File: config.mk
export PLATFORM = ihp-sg13g2
export DESIGN_NAME = vec_mul_sequencer
export DESIGN_NICKNAME = d
export VERILOG_FILES = /design/src/rtl/vec_mul_sequencer.sv
export SDC_FILE = /design/constraint.sdc
export NUM_CORES = 1
export LEC_CHECK = 0
export BUFFER_PORTS_ARGS = -buffer_cell sg13g2_buf_1
export CAP_MARGIN = 15
export CORE_ASPECT_RATIO = 1.1
export CORE_UTILIZATION = 40
export CTS_CLUSTER_SIZE = 4
export DETAILED_ROUTE_END_ITERATION = 10
export MAX_ROUTING_LAYER = Metal4
export SYNTH_ARGS = -nofsm -noshare
export SYNTH_HDL_FRONTEND = slang
export SYNTH_SLANG_ARGS = --single-unit
File: constraint.sdc
create_clock -name clk -period 1 [get_ports clk]
set_clock_uncertainty 0.1 [all_clocks]
set_input_delay 0.2 -clock clk [delete_from_list [all_inputs] [get_ports clk]]
set_output_delay 0.2 -clock clk [all_outputs]
set_load 0.005 [all_outputs]
File: src/rtl/vec_mul_sequencer.sv
// vec_mul_sequencer: control FSM for the vector-multiply datapath.
//
// A job is requested with start while idle. The sequencer then:
//   - drives the weight-slot address and pulses weight_reload to the array,
//   - streams num_vecs Unified Buffer read addresses, one per cycle,
//   - tracks each read through a PIPE_LATENCY-deep valid delay line and issues
//     the matching result-SRAM write enable and address,
//   - pulses done once the last result has been written.
//
// Ports:
//   clk              rising-edge clock
//   rstn             synchronous reset, ACTIVE HIGH despite the name
//   start            job request, sampled only in IDLE
//   num_vecs         vectors in the job (latched at start)
//   ub_base          first UB read address (latched at start)
//   res_base         first result write address (latched at start)
//   weight_sel       weight slot (latched at start)
//   busy             high from the cycle after an accepted start through DONE
//   done             one-cycle pulse at job end
//   fifo_address     weight-slot address to the weight SRAM (valid in WLOAD)
//   weight_reload    weight load strobe to the array
//   ub_read          ub_address valid this cycle
//   ub_address       UB read address
//   res_write_enable result-SRAM write strobe
//   res_address      result-SRAM write address (holds between writes)
//   perf_cycles      busy-cycle counter, present only with VEC_SEQ_PERF_EN
//
// Optional feature: define VEC_SEQ_PERF_EN to add perf_cycles[15:0], a saturating
// count of busy cycles that clears on each accepted start.

module vec_mul_sequencer #(
    parameter int ADDRESSSIZE      = 10,
    parameter int ADDRESSSIZE_fifo = 2,
    parameter int WLOAD_CYCLES     = 1,
    parameter int PIPE_LATENCY     = 34
) (
    input  logic                        clk,
    input  logic                        rstn,
    input  logic                        start,
    input  logic [ADDRESSSIZE-1:0]      num_vecs,
    input  logic [ADDRESSSIZE-1:0]      ub_base,
    input  logic [ADDRESSSIZE-1:0]      res_base,
    input  logic [ADDRESSSIZE_fifo-1:0] weight_sel,
    output logic                        busy,
    output logic                        done,
    output logic [ADDRESSSIZE_fifo-1:0] fifo_address,
    output logic                        weight_reload,
    output logic                        ub_read,
    output logic [ADDRESSSIZE-1:0]      ub_address,
    output logic                        res_write_enable,
    output logic [ADDRESSSIZE-1:0]      res_address
`ifdef VEC_SEQ_PERF_EN
    ,
    output logic [15:0]                 perf_cycles
`endif
);

    typedef enum logic [2:0] {
        StIdle,
        StWload,
        StStream,
        StDrain,
        StDone
    } state_e;

    localparam logic [3:0] WloadLast = 4'(WLOAD_CYCLES - 1);

    state_e                      state_q, state_d;
    logic [3:0]                  wl_cnt_q, wl_cnt_d;
    logic [ADDRESSSIZE-1:0]      vec_cnt_q, vec_cnt_d;   // reads still to issue
    logic [ADDRESSSIZE-1:0]      ub_addr_q, ub_addr_d;
    logic [ADDRESSSIZE-1:0]      res_addr_q, res_addr_d;
    logic [ADDRESSSIZE_fifo-1:0] wsel_q, wsel_d;
    logic [PIPE_LATENCY-1:0]     pipe_q, pipe_d;         // valid bit per in-flight vector
    logic                        accept;

    always_comb begin
        state_d       = state_q;
        wl_cnt_d      = wl_cnt_q;
        vec_cnt_d     = vec_cnt_q;
        ub_addr_d     = ub_addr_q;
        res_addr_d    = res_addr_q;
        wsel_d        = wsel_q;
        accept        = 1'b0;
        busy          = (state_q != StIdle);
        done          = 1'b0;
        fifo_address  = '0;
        weight_reload = 1'b0;
        ub_read       = 1'b0;
        ub_address    = '0;

        res_write_enable = pipe_q[PIPE_LATENCY-1];
        res_address      = res_addr_q;
        // The pipe is always empty in IDLE, so a write never collides with the
        // reload of res_addr at accept below.
        if (res_write_enable) begin
            res_addr_d = res_addr_q + ADDRESSSIZE'(1);
        end

        unique case (state_q)
            StIdle: begin
                if (start) begin
                    accept     = 1'b1;
                    wsel_d     = weight_sel;
                    ub_addr_d  = ub_base;
                    res_addr_d = res_base;
                    vec_cnt_d  = num_vecs;
                    wl_cnt_d   = '0;
                    state_d    = (num_vecs == '0) ? StDone : StWload;
                end
            end
            StWload: begin
                fifo_address  = wsel_q;
                weight_reload = 1'b1;
                if (wl_cnt_q == WloadLast) begin
                    state_d = StStream;
                end else begin
                    wl_cnt_d = wl_cnt_q + 4'd1;
                end
            end
            StStream: begin
                ub_read    = 1'b1;
                ub_address = ub_addr_q;
                ub_addr_d  = ub_addr_q + ADDRESSSIZE'(1);
                vec_cnt_d  = vec_cnt_q - ADDRESSSIZE'(1);
                if (vec_cnt_q == ADDRESSSIZE'(1)) begin
                    state_d = StDrain;
                end
            end
            StDrain: begin
                // Only the last stage may still be set: it is written this cycle
                // and the line is empty once we enter DONE.
                if (pipe_q[PIPE_LATENCY-2:0] == '0) begin
                    state_d = StDone;
                end
            end
            StDone: begin
                done    = 1'b1;
                state_d = StIdle;
            end
            default: begin
                state_d = StIdle;
            end
        endcase

        pipe_d = {pipe_q[PIPE_LATENCY-2:0], ub_read};
    end

    always_ff @(posedge clk) begin
        if (rstn) begin
            state_q    <= StIdle;
            wl_cnt_q   <= '0;
            vec_cnt_q  <= '0;
            ub_addr_q  <= '0;
            res_addr_q <= '0;
            wsel_q     <= '0;
            pipe_q     <= '0;
        end else begin
            state_q    <= state_d;
            wl_cnt_q   <= wl_cnt_d;
            vec_cnt_q  <= vec_cnt_d;
            ub_addr_q  <= ub_addr_d;
            res_addr_q <= res_addr_d;
            wsel_q     <= wsel_d;
            pipe_q     <= pipe_d;
        end
    end

`ifdef VEC_SEQ_PERF_EN
    logic [15:0] perf_q;

    always_ff @(posedge clk) begin
        if (rstn) begin
            perf_q <= '0;
        end else if (accept) begin
            perf_q <= '0;
        end else if (busy && (perf_q != 16'hFFFF)) begin
            perf_q <= perf_q + 16'd1;
        end
    end

    always_comb begin
        perf_cycles = perf_q;
    end
`endif

endmodule

File: ihp-sg13g2_excerpts/config.mk
# Excerpt of ihp-sg13g2/config.mk
# A value set with ?= is a default, which the design's own settings replace.
export DONT_USE_CELLS += \
sg13g2_lgcp_1 \
sg13g2_sighold \
sg13g2_slgcp_1 \
sg13g2_dfrbp_2
export MIN_ROUTING_LAYER    ?= Metal2
export MAX_ROUTING_LAYER    ?= Metal5
File: ihp-sg13g2_excerpts/tech.lef
# Excerpt of ihp-sg13g2/lef/sg13g2_tech.lef
LAYER Metal1
  TYPE ROUTING ;
  DIRECTION HORIZONTAL ;
  PITCH 0.42 ;
  WIDTH 0.16 ;
END Metal1
LAYER Metal2
  TYPE ROUTING ;
  DIRECTION VERTICAL ;
  PITCH 0.48 ;
  WIDTH 0.20 ;
END Metal2
LAYER Metal3
  TYPE ROUTING ;
  DIRECTION HORIZONTAL ;
  PITCH 0.42 ;
  WIDTH 0.20 ;
END Metal3
LAYER Metal4
  TYPE ROUTING ;
  DIRECTION VERTICAL ;
  PITCH 0.48 ;
  WIDTH 0.20 ;
END Metal4
LAYER Metal5
  TYPE ROUTING ;
  DIRECTION HORIZONTAL ;
  PITCH 0.42 ;
  WIDTH 0.20 ;
END Metal5
# Excerpt of ihp-sg13g2/lef/sg13g2_stdcell.lef
SITE CoreSite
  CLASS CORE ;
  SIZE 0.48 BY 3.78 ;
END CoreSite
File: ihp-sg13g2_excerpts/setRC.tcl
# Excerpt of ihp-sg13g2/setRC.tcl
# Resistance in kohm and capacitance in pF, per um of wire. Final timing uses extracted values instead.
set_layer_rc -layer Metal2 -resistance 2.53519E-03 -capacitance 1.69121E-04
set_layer_rc -layer Metal3 -resistance 1.54329E-03 -capacitance 1.82832E-04
set_layer_rc -layer Metal4 -resistance 6.31424E-04 -capacitance 1.66454E-04
set_layer_rc -layer Metal5 -resistance 6.84051E-04 -capacitance 8.57431E-05
set_wire_rc -signal -resistance 2.07259E-03 -capacitance 1.73072E-04
set_wire_rc -clock -resistance 2.48603E-03 -capacitance 1.44812E-04
File: ihp-sg13g2_excerpts/cells.lib
/* Parts of the Liberty data used for synthesis and timing (excerpt, values as in the source).
   Cells: for some kinds of gate, the type with the most instances after synthesis of run 1. It also
   covers part of the worst setup path after synthesis of run 1. Delay tables are given for some
   arcs of that path, cut to the rows and columns near its slews and loads. Everything else is left
   out. */
/* ihp-sg13g2/lib/sg13g2_stdcell_typ_1p20V_25C.lib */
library (sg13g2_stdcell_typ_1p20V_25C) {
  delay_model : table_lookup;
  capacitive_load_unit (1,pf);
  leakage_power_unit : "1pW";
  time_unit : "1ns";
  voltage_unit : "1V";
  nom_temperature : 25;
  nom_voltage : 1.2;
  operating_conditions (sg13g2_stdcell_typ_1p20V_25C) {
    process : 1;
    temperature : 25;
    voltage : 1.2;
  }
  lu_table_template (TIMING_DELAY_7x7ds1) {
    variable_1 : input_net_transition;
    variable_2 : total_output_net_capacitance;
  }
  cell (sg13g2_a21oi_1) {
    area : 9.072;
    cell_leakage_power : 114.477;
    pin (Y) {
      direction : "output";
      function : "!((A1*A2)+B1)";
      max_capacitance : 0.3;
    }
    pin (A1) {
      direction : "input";
      capacitance : 0.00301392;
    }
    pin (A2) {
      direction : "input";
      capacitance : 0.00304949;
    }
    pin (B1) {
      direction : "input";
      capacitance : 0.00287829;
    }
  }
  cell (sg13g2_buf_8) {
    area : 23.5872;
    pin (X) {
      direction : "output";
      function : "A";
      max_capacitance : 2.4;
      timing () {
        related_pin : "A";
        timing_sense : positive_unate;
        timing_type : combinational;
        cell_fall (TIMING_DELAY_7x7ds1) {
          index_1 ("0.0186, 0.0966");
          index_2 ("0.001, 0.1872, 0.312");
          values ( \
            "0.0630408, 0.128584, 0.164302", \
            "0.100198, 0.166951, 0.202729" \
          );
        }
      }
    }
    pin (A) {
      direction : "input";
      capacitance : 0.00856578;
    }
  }
  cell (sg13g2_dfrbpq_1) {
    area : 48.9888;
    cell_leakage_power : 510.516;
    pin (Q) {
      direction : "output";
      function : "IQ";
      max_capacitance : 0.3;
      timing () {
        related_pin : "CLK";
        timing_sense : non_unate;
        timing_type : rising_edge;
        cell_fall (TIMING_DELAY_7x7ds1) {
          index_1 ("0.0186, 0.0966");
          index_2 ("0.001, 0.0234");
          values ( \
            "0.154285, 0.209118", \
            "0.191894, 0.246853" \
          );
        }
      }
    }
    pin (CLK) {
      direction : "input";
      capacitance : 0.00276968;
    }
    pin (D) {
      direction : "input";
      capacitance : 0.00141962;
    }
    pin (RESET_B) {
      direction : "input";
      capacitance : 0.00508666;
    }
    ff (IQ,IQN) {
      clear : "RESET_B'";
      clocked_on : "CLK";
      next_state : "D";
    }
  }
  cell (sg13g2_mux2_1) {
    area : 18.144;
    pin (X) {
      direction : "output";
      function : "(!S*A0)+(S*A1)";
      max_capacitance : 0.3;
      timing () {
        related_pin : "A1";
        timing_sense : positive_unate;
        timing_type : combinational;
        cell_fall (TIMING_DELAY_7x7ds1) {
          index_1 ("0.0186, 0.0966");
          index_2 ("0.001, 0.0234");
          values ( \
            "0.0969935, 0.171768", \
            "0.128675, 0.204437" \
          );
        }
      }
    }
    pin (A0) {
      direction : "input";
      capacitance : 0.00278055;
    }
    pin (A1) {
      direction : "input";
      capacitance : 0.00288461;
    }
    pin (S) {
      direction : "input";
      capacitance : 0.00505031;
    }
  }
  cell (sg13g2_nand2_1) {
    area : 7.2576;
    cell_leakage_power : 81.2456;
    pin (Y) {
      direction : "output";
      function : "!(A*B)";
      max_capacitance : 0.3;
    }
    pin (A) {
      direction : "input";
      capacitance : 0.00288593;
    }
    pin (B) {
      direction : "input";
      capacitance : 0.00297812;
    }
  }
  cell (sg13g2_nor2_1) {
    area : 7.2576;
    cell_leakage_power : 82.9235;
    pin (Y) {
      direction : "output";
      function : "!(A+B)";
      max_capacitance : 0.3;
    }
    pin (A) {
      direction : "input";
      capacitance : 0.00304068;
    }
    pin (B) {
      direction : "input";
      capacitance : 0.00291906;
    }
  }
  cell (sg13g2_nor3_1) {
    area : 9.072;
    pin (Y) {
      direction : "output";
      function : "!(A+B+C)";
      max_capacitance : 0.3;
      timing () {
        related_pin : "B";
        timing_sense : negative_unate;
        timing_type : combinational;
        cell_rise (TIMING_DELAY_7x7ds1) {
          index_1 ("0.0186, 0.0966");
          index_2 ("0.001, 0.0234");
          values ( \
            "0.0713288, 0.270165", \
            "0.0964829, 0.298894" \
          );
        }
      }
    }
    pin (A) {
      direction : "input";
      capacitance : 0.00301098;
    }
    pin (B) {
      direction : "input";
      capacitance : 0.00302226;
    }
    pin (C) {
      direction : "input";
      capacitance : 0.00289876;
    }
  }
  cell (sg13g2_o21ai_1) {
    area : 9.072;
    cell_leakage_power : 126.64;
    pin (Y) {
      direction : "output";
      function : "!((A1+A2)*B1)";
      max_capacitance : 0.3;
    }
    pin (A1) {
      direction : "input";
      capacitance : 0.00337155;
    }
    pin (A2) {
      direction : "input";
      capacitance : 0.0033406;
    }
    pin (B1) {
      direction : "input";
      capacitance : 0.00320963;
    }
  }
}
# The excerpt's cells in the synthesized netlist of run 1
# synth_cells_by_type
cell_type	n	total_area_um2
dfrbpq_1	73	3576.2
nor2_1	45	326.6
o21ai_1	31	281.2
a21oi_1	26	235.9
nor3_1	20	181.4
nand2_1	19	137.9
buf_8	3	70.8
mux2_1	3	54.4
types not in the excerpt (27)	161	1647.4
all cells	381	6511.8

# Worst setup path after synthesis of run 1, arc by arc
# Ideal clock, no wire load.
# synth_launch
path_type	register to register
launch_clock_arrival_ns	0.0000
# synth_arcs
cell_type	pins	edge_in_out	in_slew_ns	load_pF	cell_delay_ns
dfrbpq_1	CLK -> Q	rise -> fall	0.0000	0.0229	0.1988
buf_8	A -> X	fall -> fall	0.0772	0.0308	0.1016
nor4_2	A -> Y	fall -> rise	0.0289	0.0267	0.2687
nor2_1	B -> Y	rise -> fall	0.2831	0.0028	0.0749
mux2_1	A1 -> X	fall -> fall	0.0584	0.0030	0.1200
nor3_1	B -> Y	fall -> rise	0.0362	0.0014	0.0806
# synth_capture
t_arrival_ns	0.8447
t_required_ns	0.7707
slack_ns	-0.0740

==> impl_metrics.xml, run 1 <==
<?xml version="1.0" encoding="UTF-8"?>
<metrics>
  <group name="cells_and_area">
    <metric name="areaGrowthSynthToFinish" unit="%">55.5</metric>
    <metric name="final_layout_size_suffix_gt1_frac" unit="">0.224</metric>
    <metric name="antennaDiodeCount" unit="">0</metric>
    <metric name="fin_cells" unit="">719</metric>
    <metric name="fin_nets" unit="">741</metric>
    <metric name="post-route-util" unit="">0.633</metric>
  </group>
  <group name="global_route">
    <metric name="global_route_wire_length_before_repair" unit="µm">22800</metric>
    <metric name="groute.layer.metal3.usage" unit="">0.107</metric>
    <metric name="grt_overflow_total" unit="">0</metric>
    <metric name="grt_util_all_layers" unit="">0.104</metric>
    <metric name="grtUsagemetal2" unit="">0.203</metric>
    <metric name="grt_max_degree" unit="">17</metric>
    <metric name="grtUsagemetal4" unit="">0</metric>
    <metric name="antenna_found_initial" unit="">0</metric>
    <metric name="vias_in_the_first_global_route" unit="">3779</metric>
    <metric name="global_routing_s_busiest_layer" unit="">Metal2</metric>
  </group>
  <group name="placement">
    <metric name="place_hpwl" unit="µm">10100</metric>
    <metric name="port_buffers" unit="">61</metric>
    <metric name="post-place-cells" unit="">621</metric>
    <metric name="gp_routability_congestion" unit="">0.543</metric>
  </group>
  <group name="synthesis">
    <metric name="synth-seq-cells" unit="">73</metric>
    <metric name="ys_seq_area_frac" unit="">0.549</metric>
    <metric name="syn-mean-instance-area" unit="µm²">17.1</metric>
    <metric name="synth-main-ff-cell" unit="">sg13g2_dfrbpq_1</metric>
    <metric name="area_share_of_the_leading_cell_type_in_the_synthesized_netlist" unit="">0.549</metric>
    <metric name="yosysWarnings" unit="">1</metric>
    <metric name="syn_inst" unit="">381</metric>
    <metric name="synth.largest_area_cell" unit="">sg13g2_dfrbpq_1</metric>
    <metric name="post_synth_main_area_contributors" unit="">sg13g2_dfrbpq_1 (55%), sg13g2_nor2_1 (5.0%), sg13g2_nor2b_1 (5.0%), sg13g2_o21ai_1 (4.3%), sg13g2_a21oi_1 (3.6%)</metric>
    <metric name="netlist_area" unit="µm²">6510</metric>
    <metric name="netlist-cell-type-count" unit="">35</metric>
  </group>
  <group name="critical_path">
    <metric name="worst_setup_path_start_kind" unit="">register</metric>
    <metric name="worstSetupPathType" unit="">reg2out</metric>
    <metric name="r2r-end" unit="">ub_addr_q[8]$_SDFFE_PP0P_</metric>
    <metric name="timing.rr.start" unit="">state_q[2]$_SDFFE_PP0P_</metric>
    <metric name="worstPathRequired" unit="ns">0.70</metric>
    <metric name="critical_path_arrival" unit="ns">1.02</metric>
    <metric name="rrSetupSlack" unit="ns">-0.31</metric>
    <metric name="critical_path_peak_fanout" unit="">4</metric>
    <metric name="kind_of_end_point_of_the_critical_path" unit="">output pin</metric>
    <metric name="r2r.worst_path.cells" unit="">9</metric>
  </group>
  <group name="route">
    <metric name="num_vias" unit="">3658</metric>
    <metric name="wirelength" unit="µm">14400</metric>
    <metric name="routedWlPerCell" unit="µm">20.0</metric>
    <metric name="drt-initial-drc-count" unit="">230</metric>
    <metric name="drcViolationCount" unit="">0</metric>
    <metric name="ant_nets" unit="">0</metric>
    <metric name="drt_pre_antenna_iters" unit="">4</metric>
    <metric name="avgViaCountPerCell" unit="">5.09</metric>
  </group>
  <group name="run_status">
    <metric name="violations" unit="">max-fanout violations, negative setup slack</metric>
    <metric name="status" unit="">finished, violations left</metric>
  </group>
  <group name="min_path">
    <metric name="worst_hold_path.endpoint" unit="">ub_addr_q[9]$_SDFFE_PP0P_</metric>
    <metric name="hold_start" unit="">ub_base[9]</metric>
    <metric name="min_path_type" unit="">in2reg</metric>
    <metric name="worst_hold_path.num_cells" unit="">5</metric>
  </group>
  <group name="timing">
    <metric name="maxSlewViolCount" unit="">0</metric>
    <metric name="setup_ws" unit="ns">-0.317</metric>
    <metric name="max_freq" unit="MHz">759</metric>
    <metric name="final_hold_viol_count" unit="">0</metric>
    <metric name="timing_worst_slew_pin_value" unit="ns">0.243</metric>
    <metric name="layout_worst_path_cycle_share" unit="">1.32</metric>
    <metric name="setup_viol_count_final" unit="">55</metric>
    <metric name="unrepaired_setup_endpoints_after_global_routing" unit="">yes</metric>
    <metric name="drv_fanout" unit="">1</metric>
    <metric name="period_minus_slack" unit="ns">1.32</metric>
    <metric name="relSlewSlack" unit="">0.903</metric>
  </group>
  <group name="floorplan">
    <metric name="placementRows" unit="">35</metric>
    <metric name="die_y" unit="µm">169</metric>
    <metric name="initial_utilization" unit="">0.407</metric>
    <metric name="core" unit="µm²">16000</metric>
    <metric name="floorplan.tapcells" unit="">0</metric>
    <metric name="chipWidth" unit="µm">157</metric>
    <metric name="die_area" unit="µm²">26400</metric>
    <metric name="num_io_pins" unit="">62</metric>
  </group>
  <group name="run">
    <metric name="drv.max_cap_violation_count" unit="">0</metric>
  </group>
  <group name="clock_network">
    <metric name="max-clock-path-buffers" unit="">2</metric>
    <metric name="cts_num_sinks" unit="">73</metric>
    <metric name="cts_tree" unit="">done</metric>
    <metric name="h-tree-depth" unit="">4</metric>
    <metric name="skew_pair_late_insertion_delay" unit="ns">0.33</metric>
    <metric name="clk_transition_reported_paths" unit="ns">0.04</metric>
    <metric name="cts_inserted_buffers" unit="">17</metric>
    <metric name="clockRootBuffer" unit="">sg13g2_buf_4</metric>
  </group>
  <group name="power_and_ir_drop">
    <metric name="power.density_cell_area" unit="nW/µm²">847</metric>
    <metric name="peakVddDrop" unit="mV">27.6</metric>
    <metric name="power.leakage" unit="nW">441</metric>
  </group>
</metrics>
==> flip-flops by register name, indices dropped and copies added (netlist names) <==
signal	flops
wl_cnt_q	4
wsel_q	2
state_q	3
ub_addr_q	10
res_address	10
pipe_q	34
vec_cnt_q	10
==> critical path, stage by stage (launching register included) <==
cell and delay, ns:
sg13g2_dfrbpq_2 0.19, sg13g2_nor2_2 0.08, sg13g2_nand2_2 0.10, sg13g2_buf_2 0.11, sg13g2_buf_8 0.08, sg13g2_nor2_2 0.04
sg13g2_buf_2 0.08
==> cell usage after synthesis (3+ instances only) <==
cell type and count:
sg13g2_dfrbpq_1 73, sg13g2_nor2_1 45, sg13g2_nor2b_1 36, sg13g2_o21ai_1 31, sg13g2_a21oi_1 26, sg13g2_nor3_1 20, sg13g2_nand2_1 19, sg13g2_and2_1 15
sg13g2_inv_1 13, sg13g2_nand3_1 13, sg13g2_a221oi_1 10, sg13g2_nor4_1 10, sg13g2_buf_1 9, sg13g2_buf_2 7, sg13g2_nand4_1 6, sg13g2_xnor2_1 6
sg13g2_or2_1 5, sg13g2_and4_1 4, sg13g2_xor2_1 4, sg13g2_a21o_1 3, sg13g2_a22oi_1 3, sg13g2_buf_8 3, sg13g2_mux2_1 3, sg13g2_nor4_2 3
==> repair_timing <==
action,in CTS,in global routing
hold buffers,16,1
hold endpoints to repair,16,1
pin swaps,28,18
setup buffers,29,28
endpoints found under the setup margin,63,66
gates resized for setup,78,54
==> routing by layer <==
metal | vias to the layer above | wire (µm) | part of all wire
Metal5 | - | 0 | 0
Metal4 | 0 | 448 | 0.031
Metal3 | 82 | 5770 | 0.40
Metal2 | 1603 | 8170 | 0.57
Metal1 | 1973 | - | -
==> per-stage QoR <==
step | hold slack, ns | power (mW) | instance area [µm²] | setup slack, ns | TNS, ns
after detailed placement | 0.168 | 5.77 | 8360 | -0.192 | -3.65
after global routing | 0.0374 | 8.97 | 10100 | -0.389 | -16.80
after CTS | 0.00266 | 8.36 | 9760 | -0.307 | -9.87
final | 0.0402 | 8.57 | 10100 | -0.317 | -13.80
after global placement | 0.160 | 5.73 | 8360 | -0.178 | -2.82
after floorplan | 0.156 | 5.22 | 7120 | -0.0357 | -0.310
==> worst max-delay path by stage <==
stage | depth (start not counted) | slack, ns | from | end
2_1_floorplan | 5 | -0.04 | state_q[1]$_SDFFE_PP0P_ | vec_cnt_q[5]$_SDFFE_PP0P_
3_3_place_gp | 6 | -0.18 | num_vecs[8] | state_q[0]$_SDFFE_PP0P_
3_5_place_dp | 6 | -0.19 | num_vecs[8] | state_q[0]$_SDFFE_PP0P_
4_1_cts | 6 | -0.31 | state_q[2]$_SDFFE_PP0P_ | ub_address[4]
5_1_grt | 6 | -0.39 | state_q[2]$_SDFFE_PP0P_ | ub_address[4]
6_report | 6 | -0.32 | state_q[2]$_SDFFE_PP0P_ | ub_address[4]
==> layout make-up <==
type                            count  area, µm²
Clock inverter                      7       38.1
Multi-Input combinational cell    273       2880
Tie cell                           73        530
Clock buffer                       25        450
Sequential cell                    73       3600
Inverter                           14       87.1
Fill cell                         804       5880
Timing Repair Buffer              254       2540
==> cell usage in the layout (no fill, tap or decap), drive strengths merged, types with 17 or more instances in the layout <==
master	count
o21ai	31
buf	262
dfrbpq	73
nand2	21
a21oi	26
inv	21
tiehi	73
nor2b	36
nor3	20
nor2	46
dlygate4sd3	17
==> power by group <==
| part | internal [mW] | switching, mW |
|---|---|---|
| Clock | 1.32 | 0.825 |
| Sequential | 4.30 | 0.102 |
| Combinational | 1.08 | 0.956 |
| Total | 6.69 | 1.88 |
==> logic make-up after synthesis <==
family                 after synthesis  share of synthesized area
XOR/XNOR                            10                     0.0223
multiplexers                         3                    0.00836
flip-flops                          73                      0.549
buffers and inverters               34                     0.0449
other                                1                    0.00111
AO/OA/AOI/OAI                       73                      0.113
AND/OR/NAND/NOR                    187                      0.262
(Power assumes the default switching activity.)
==> run 2: changes to the inputs <==
--- a/config.mk
+++ b/config.mk
@@ -8,10 +8,12 @@
 export BUFFER_PORTS_ARGS = -buffer_cell sg13g2_buf_1
 export CAP_MARGIN = 15
 export CORE_ASPECT_RATIO = 1.1
-export CORE_UTILIZATION = 40
+export CORE_UTILIZATION = 51
 export CTS_CLUSTER_SIZE = 4
 export DETAILED_ROUTE_END_ITERATION = 10
 export MAX_ROUTING_LAYER = Metal4
+export PLACE_DENSITY = 0.78
+export RECOVER_POWER = 25
 export SYNTH_ARGS = -nofsm -noshare
 export SYNTH_HDL_FRONTEND = slang
 export SYNTH_SLANG_ARGS = --single-unit
==> impl_metrics.xml, run 2 (synthesized netlist as in run 1, its figures left out) <==
<?xml version="1.0" encoding="UTF-8"?>
<metrics>
  <group name="timing">
    <metric name="max_freq" unit="MHz">721</metric>
    <metric name="maxSlewViolCount" unit="">0</metric>
    <metric name="setup_viol_count_final" unit="">56</metric>
    <metric name="final_hold_viol_count" unit="">0</metric>
    <metric name="relSlewSlack" unit="">0.900</metric>
    <metric name="setup-tns-final" unit="ns">-15.15</metric>
    <metric name="unrepaired_setup_endpoints_after_global_routing" unit="">yes</metric>
    <metric name="period_minus_slack" unit="ns">1.39</metric>
    <metric name="timing_worst_slew_pin_value" unit="ns">0.250</metric>
    <metric name="drv_fanout" unit="">1</metric>
    <metric name="setup_ws" unit="ns">-0.388</metric>
    <metric name="layout_worst_path_cycle_share" unit="">1.39</metric>
  </group>
  <group name="placement">
    <metric name="dp_slack" unit="ns">-0.203</metric>
    <metric name="place_hpwl" unit="µm">10600</metric>
    <metric name="port_buffers" unit="">61</metric>
    <metric name="gp_routability_congestion" unit="">0.589</metric>
    <metric name="post-place-cells" unit="">614</metric>
    <metric name="place_area" unit="µm²">8310</metric>
  </group>
  <group name="cells_and_area">
    <metric name="areaGrowthSynthToFinish" unit="%">56.4</metric>
    <metric name="fin_cells" unit="">698</metric>
    <metric name="regMostFlops" unit="">pipe_q</metric>
    <metric name="antennaDiodeCount" unit="">0</metric>
    <metric name="mostFrequentLayoutCell" unit="">sg13g2_buf_1</metric>
    <metric name="largest_reg_flops" unit="">34</metric>
    <metric name="layout.cell_area.non_filler" unit="µm²">10200</metric>
    <metric name="final_layout_size_suffix_gt1_frac" unit="">0.239</metric>
    <metric name="layout_common_cells" unit="">sg13g2_buf_1 (154), sg13g2_tiehi (73), sg13g2_dfrbpq_1 (60), sg13g2_buf_8 (56), sg13g2_nor2b_1 (35)</metric>
    <metric name="fin_nets" unit="">720</metric>
  </group>
  <group name="route">
    <metric name="maxUsedRoutingLayer" unit="">Metal4</metric>
    <metric name="num_vias" unit="">4324</metric>
    <metric name="avgViaCountPerCell" unit="">6.19</metric>
    <metric name="drt_pre_antenna_iters" unit="">5</metric>
    <metric name="wirelength" unit="µm">19500</metric>
    <metric name="ant_nets" unit="">0</metric>
    <metric name="drcViolationCount" unit="">0</metric>
    <metric name="detailroute.wirelength.metal4" unit="µm">2250</metric>
    <metric name="wl_metal2" unit="µm">10400</metric>
    <metric name="metal3_wirelength" unit="µm">6890</metric>
    <metric name="drt-initial-drc-count" unit="">499</metric>
    <metric name="routedWlPerCell" unit="µm">28.0</metric>
  </group>
  <group name="critical_path">
    <metric name="r2r.worst_path.cells" unit="">7</metric>
    <metric name="critical_path_peak_fanout" unit="">5</metric>
    <metric name="worst_setup_path_start_kind" unit="">register</metric>
    <metric name="critical_path_arrival" unit="ns">1.09</metric>
    <metric name="kind_of_end_point_of_the_critical_path" unit="">output pin</metric>
    <metric name="worstSetupPathType" unit="">reg2out</metric>
    <metric name="crit_end" unit="">ub_address[9]</metric>
    <metric name="r2r-end" unit="">ub_addr_q[6]$_SDFFE_PP0P_</metric>
    <metric name="timing.rr.start" unit="">state_q[0]$_SDFFE_PP0P_</metric>
    <metric name="rrSetupSlack" unit="ns">-0.38</metric>
    <metric name="worstPathRequired" unit="ns">0.70</metric>
    <metric name="cp-startpoint" unit="">state_q[0]$_SDFFE_PP0P_</metric>
  </group>
  <group name="floorplan">
    <metric name="core" unit="µm²">12100</metric>
    <metric name="die_y" unit="µm">154</metric>
    <metric name="placementRows" unit="">30</metric>
    <metric name="initial_utilization" unit="">0.536</metric>
    <metric name="num_io_pins" unit="">62</metric>
    <metric name="die_area" unit="µm²">21900</metric>
    <metric name="chipWidth" unit="µm">143</metric>
    <metric name="floorplan.tapcells" unit="">0</metric>
  </group>
  <group name="power_and_ir_drop">
    <metric name="power.density_cell_area" unit="nW/µm²">874</metric>
    <metric name="p_int" unit="mW">6.75</metric>
    <metric name="power.leakage" unit="nW">223</metric>
    <metric name="switchingPower" unit="mW">2.15</metric>
    <metric name="p_seq_frac" unit="">0.497</metric>
    <metric name="power_switching_share" unit="">0.242</metric>
    <metric name="peakVddDrop" unit="mV">12.9</metric>
    <metric name="power_frac_clock" unit="">0.249</metric>
    <metric name="comb_power_share" unit="">0.254</metric>
  </group>
  <group name="clock_network">
    <metric name="clockRootBuffer" unit="">sg13g2_buf_4</metric>
    <metric name="cts_tree" unit="">done</metric>
    <metric name="max-clock-path-buffers" unit="">2</metric>
    <metric name="cts_inserted_buffers" unit="">17</metric>
    <metric name="cts_num_sinks" unit="">73</metric>
    <metric name="skew_pair_late_insertion_delay" unit="ns">0.33</metric>
    <metric name="h-tree-depth" unit="">4</metric>
    <metric name="clk_transition_reported_paths" unit="ns">0.04</metric>
  </group>
  <group name="run">
    <metric name="drv.max_cap_violation_count" unit="">0</metric>
  </group>
  <group name="global_route">
    <metric name="vias_in_the_first_global_route" unit="">3899</metric>
    <metric name="grt_max_degree" unit="">17</metric>
    <metric name="grt_util_all_layers" unit="">0.144</metric>
    <metric name="global_route_wire_length_before_repair" unit="µm">25900</metric>
    <metric name="grt_overflow_total" unit="">0</metric>
    <metric name="antenna_found_initial" unit="">0</metric>
  </group>
  <group name="run_status">
    <metric name="status" unit="">finished, violations left</metric>
    <metric name="violations" unit="">max-fanout violations, negative setup slack</metric>
  </group>
  <group name="min_path">
    <metric name="min_path_type" unit="">in2reg</metric>
  </group>
</metrics>
-- run 2: changes by cell type in the layout (fill, tap and decap cells not counted), sizes merged --
cell | previous run | this run
dlygate4sd3 | 17 | 15
buf | 262 | 243
-- run 2: timing repair --
action / CTS / global route
resized for setup: 101 / 51
setup endpoints to repair: 63 / 64
hold endpoints to repair: 15 / 0
hold buffers: 15 / 0
setup buffers: 30 / 18
pin swaps: 28 / 14
-- run 2: final cells by class --
| type | instances | area, µm² |
|---|---|---|
| multi-input cells | 273 | 2920 |
| clock buffers | 25 | 450 |
| inverters | 14 | 88.9 |
| clock inverters | 7 | 38.1 |
| tie cells | 73 | 530 |
| fillers | 388 | 1960 |
| repair buffers | 233 | 2550 |
| flip-flops and latches | 73 | 3600 |
-- run 2: power by group through the flow --
stage	clock network (mW)	registers [mW]	logic, mW
floorplan	0	4.44	0.787
global placement	0	4.41	1.28
detailed placement	0	4.42	1.32
CTS	2.18	4.39	1.76
global route	2.36	4.44	2.40
finish	2.22	4.43	2.26
-- run 2: metrics by stage --
stage               hold slack, ns  power, mW  utilization
floorplan                    0.156       5.22            -
global placement             0.161       5.69        0.685
detailed placement           0.161       5.75        0.685
CTS                        0.00234       8.33        0.804
global route                0.0573       9.20        0.839
finish                      0.0675       8.90        0.839
-- run 2: worst min-delay path by stage --
stage	from	end	depth (start not counted)
finish	rstn	state_q[0]$_SDFFE_PP0P_	2
global route	rstn	state_q[0]$_SDFFE_PP0P_	2
CTS	ub_base[7]	ub_addr_q[7]$_SDFFE_PP0P_	3
detailed placement	pipe_q[11]$_SDFF_PP0_	pipe_q[12]$_SDFF_PP0_	1
global placement	pipe_q[11]$_SDFF_PP0_	pipe_q[12]$_SDFF_PP0_	1
floorplan	pipe_q[13]$_SDFF_PP0_	pipe_q[14]$_SDFF_PP0_	1
-- run 2: worst max-delay path: stages (launching register included) --
cell and delay [ns]:
sg13g2_dfrbpq_2 0.20, sg13g2_nor2_2 0.09, sg13g2_nand2_2 0.13, sg13g2_inv_4 0.07, sg13g2_buf_8 0.08, sg13g2_and2_1 0.10, sg13g2_buf_2 0.09
-- run 2: metal layers --
metal	vias to the layer above	track usage
Metal4	0	0.0115
Metal1	1935	-
Metal5	-	-
Metal2	2028	0.297
Metal3	361	0.129
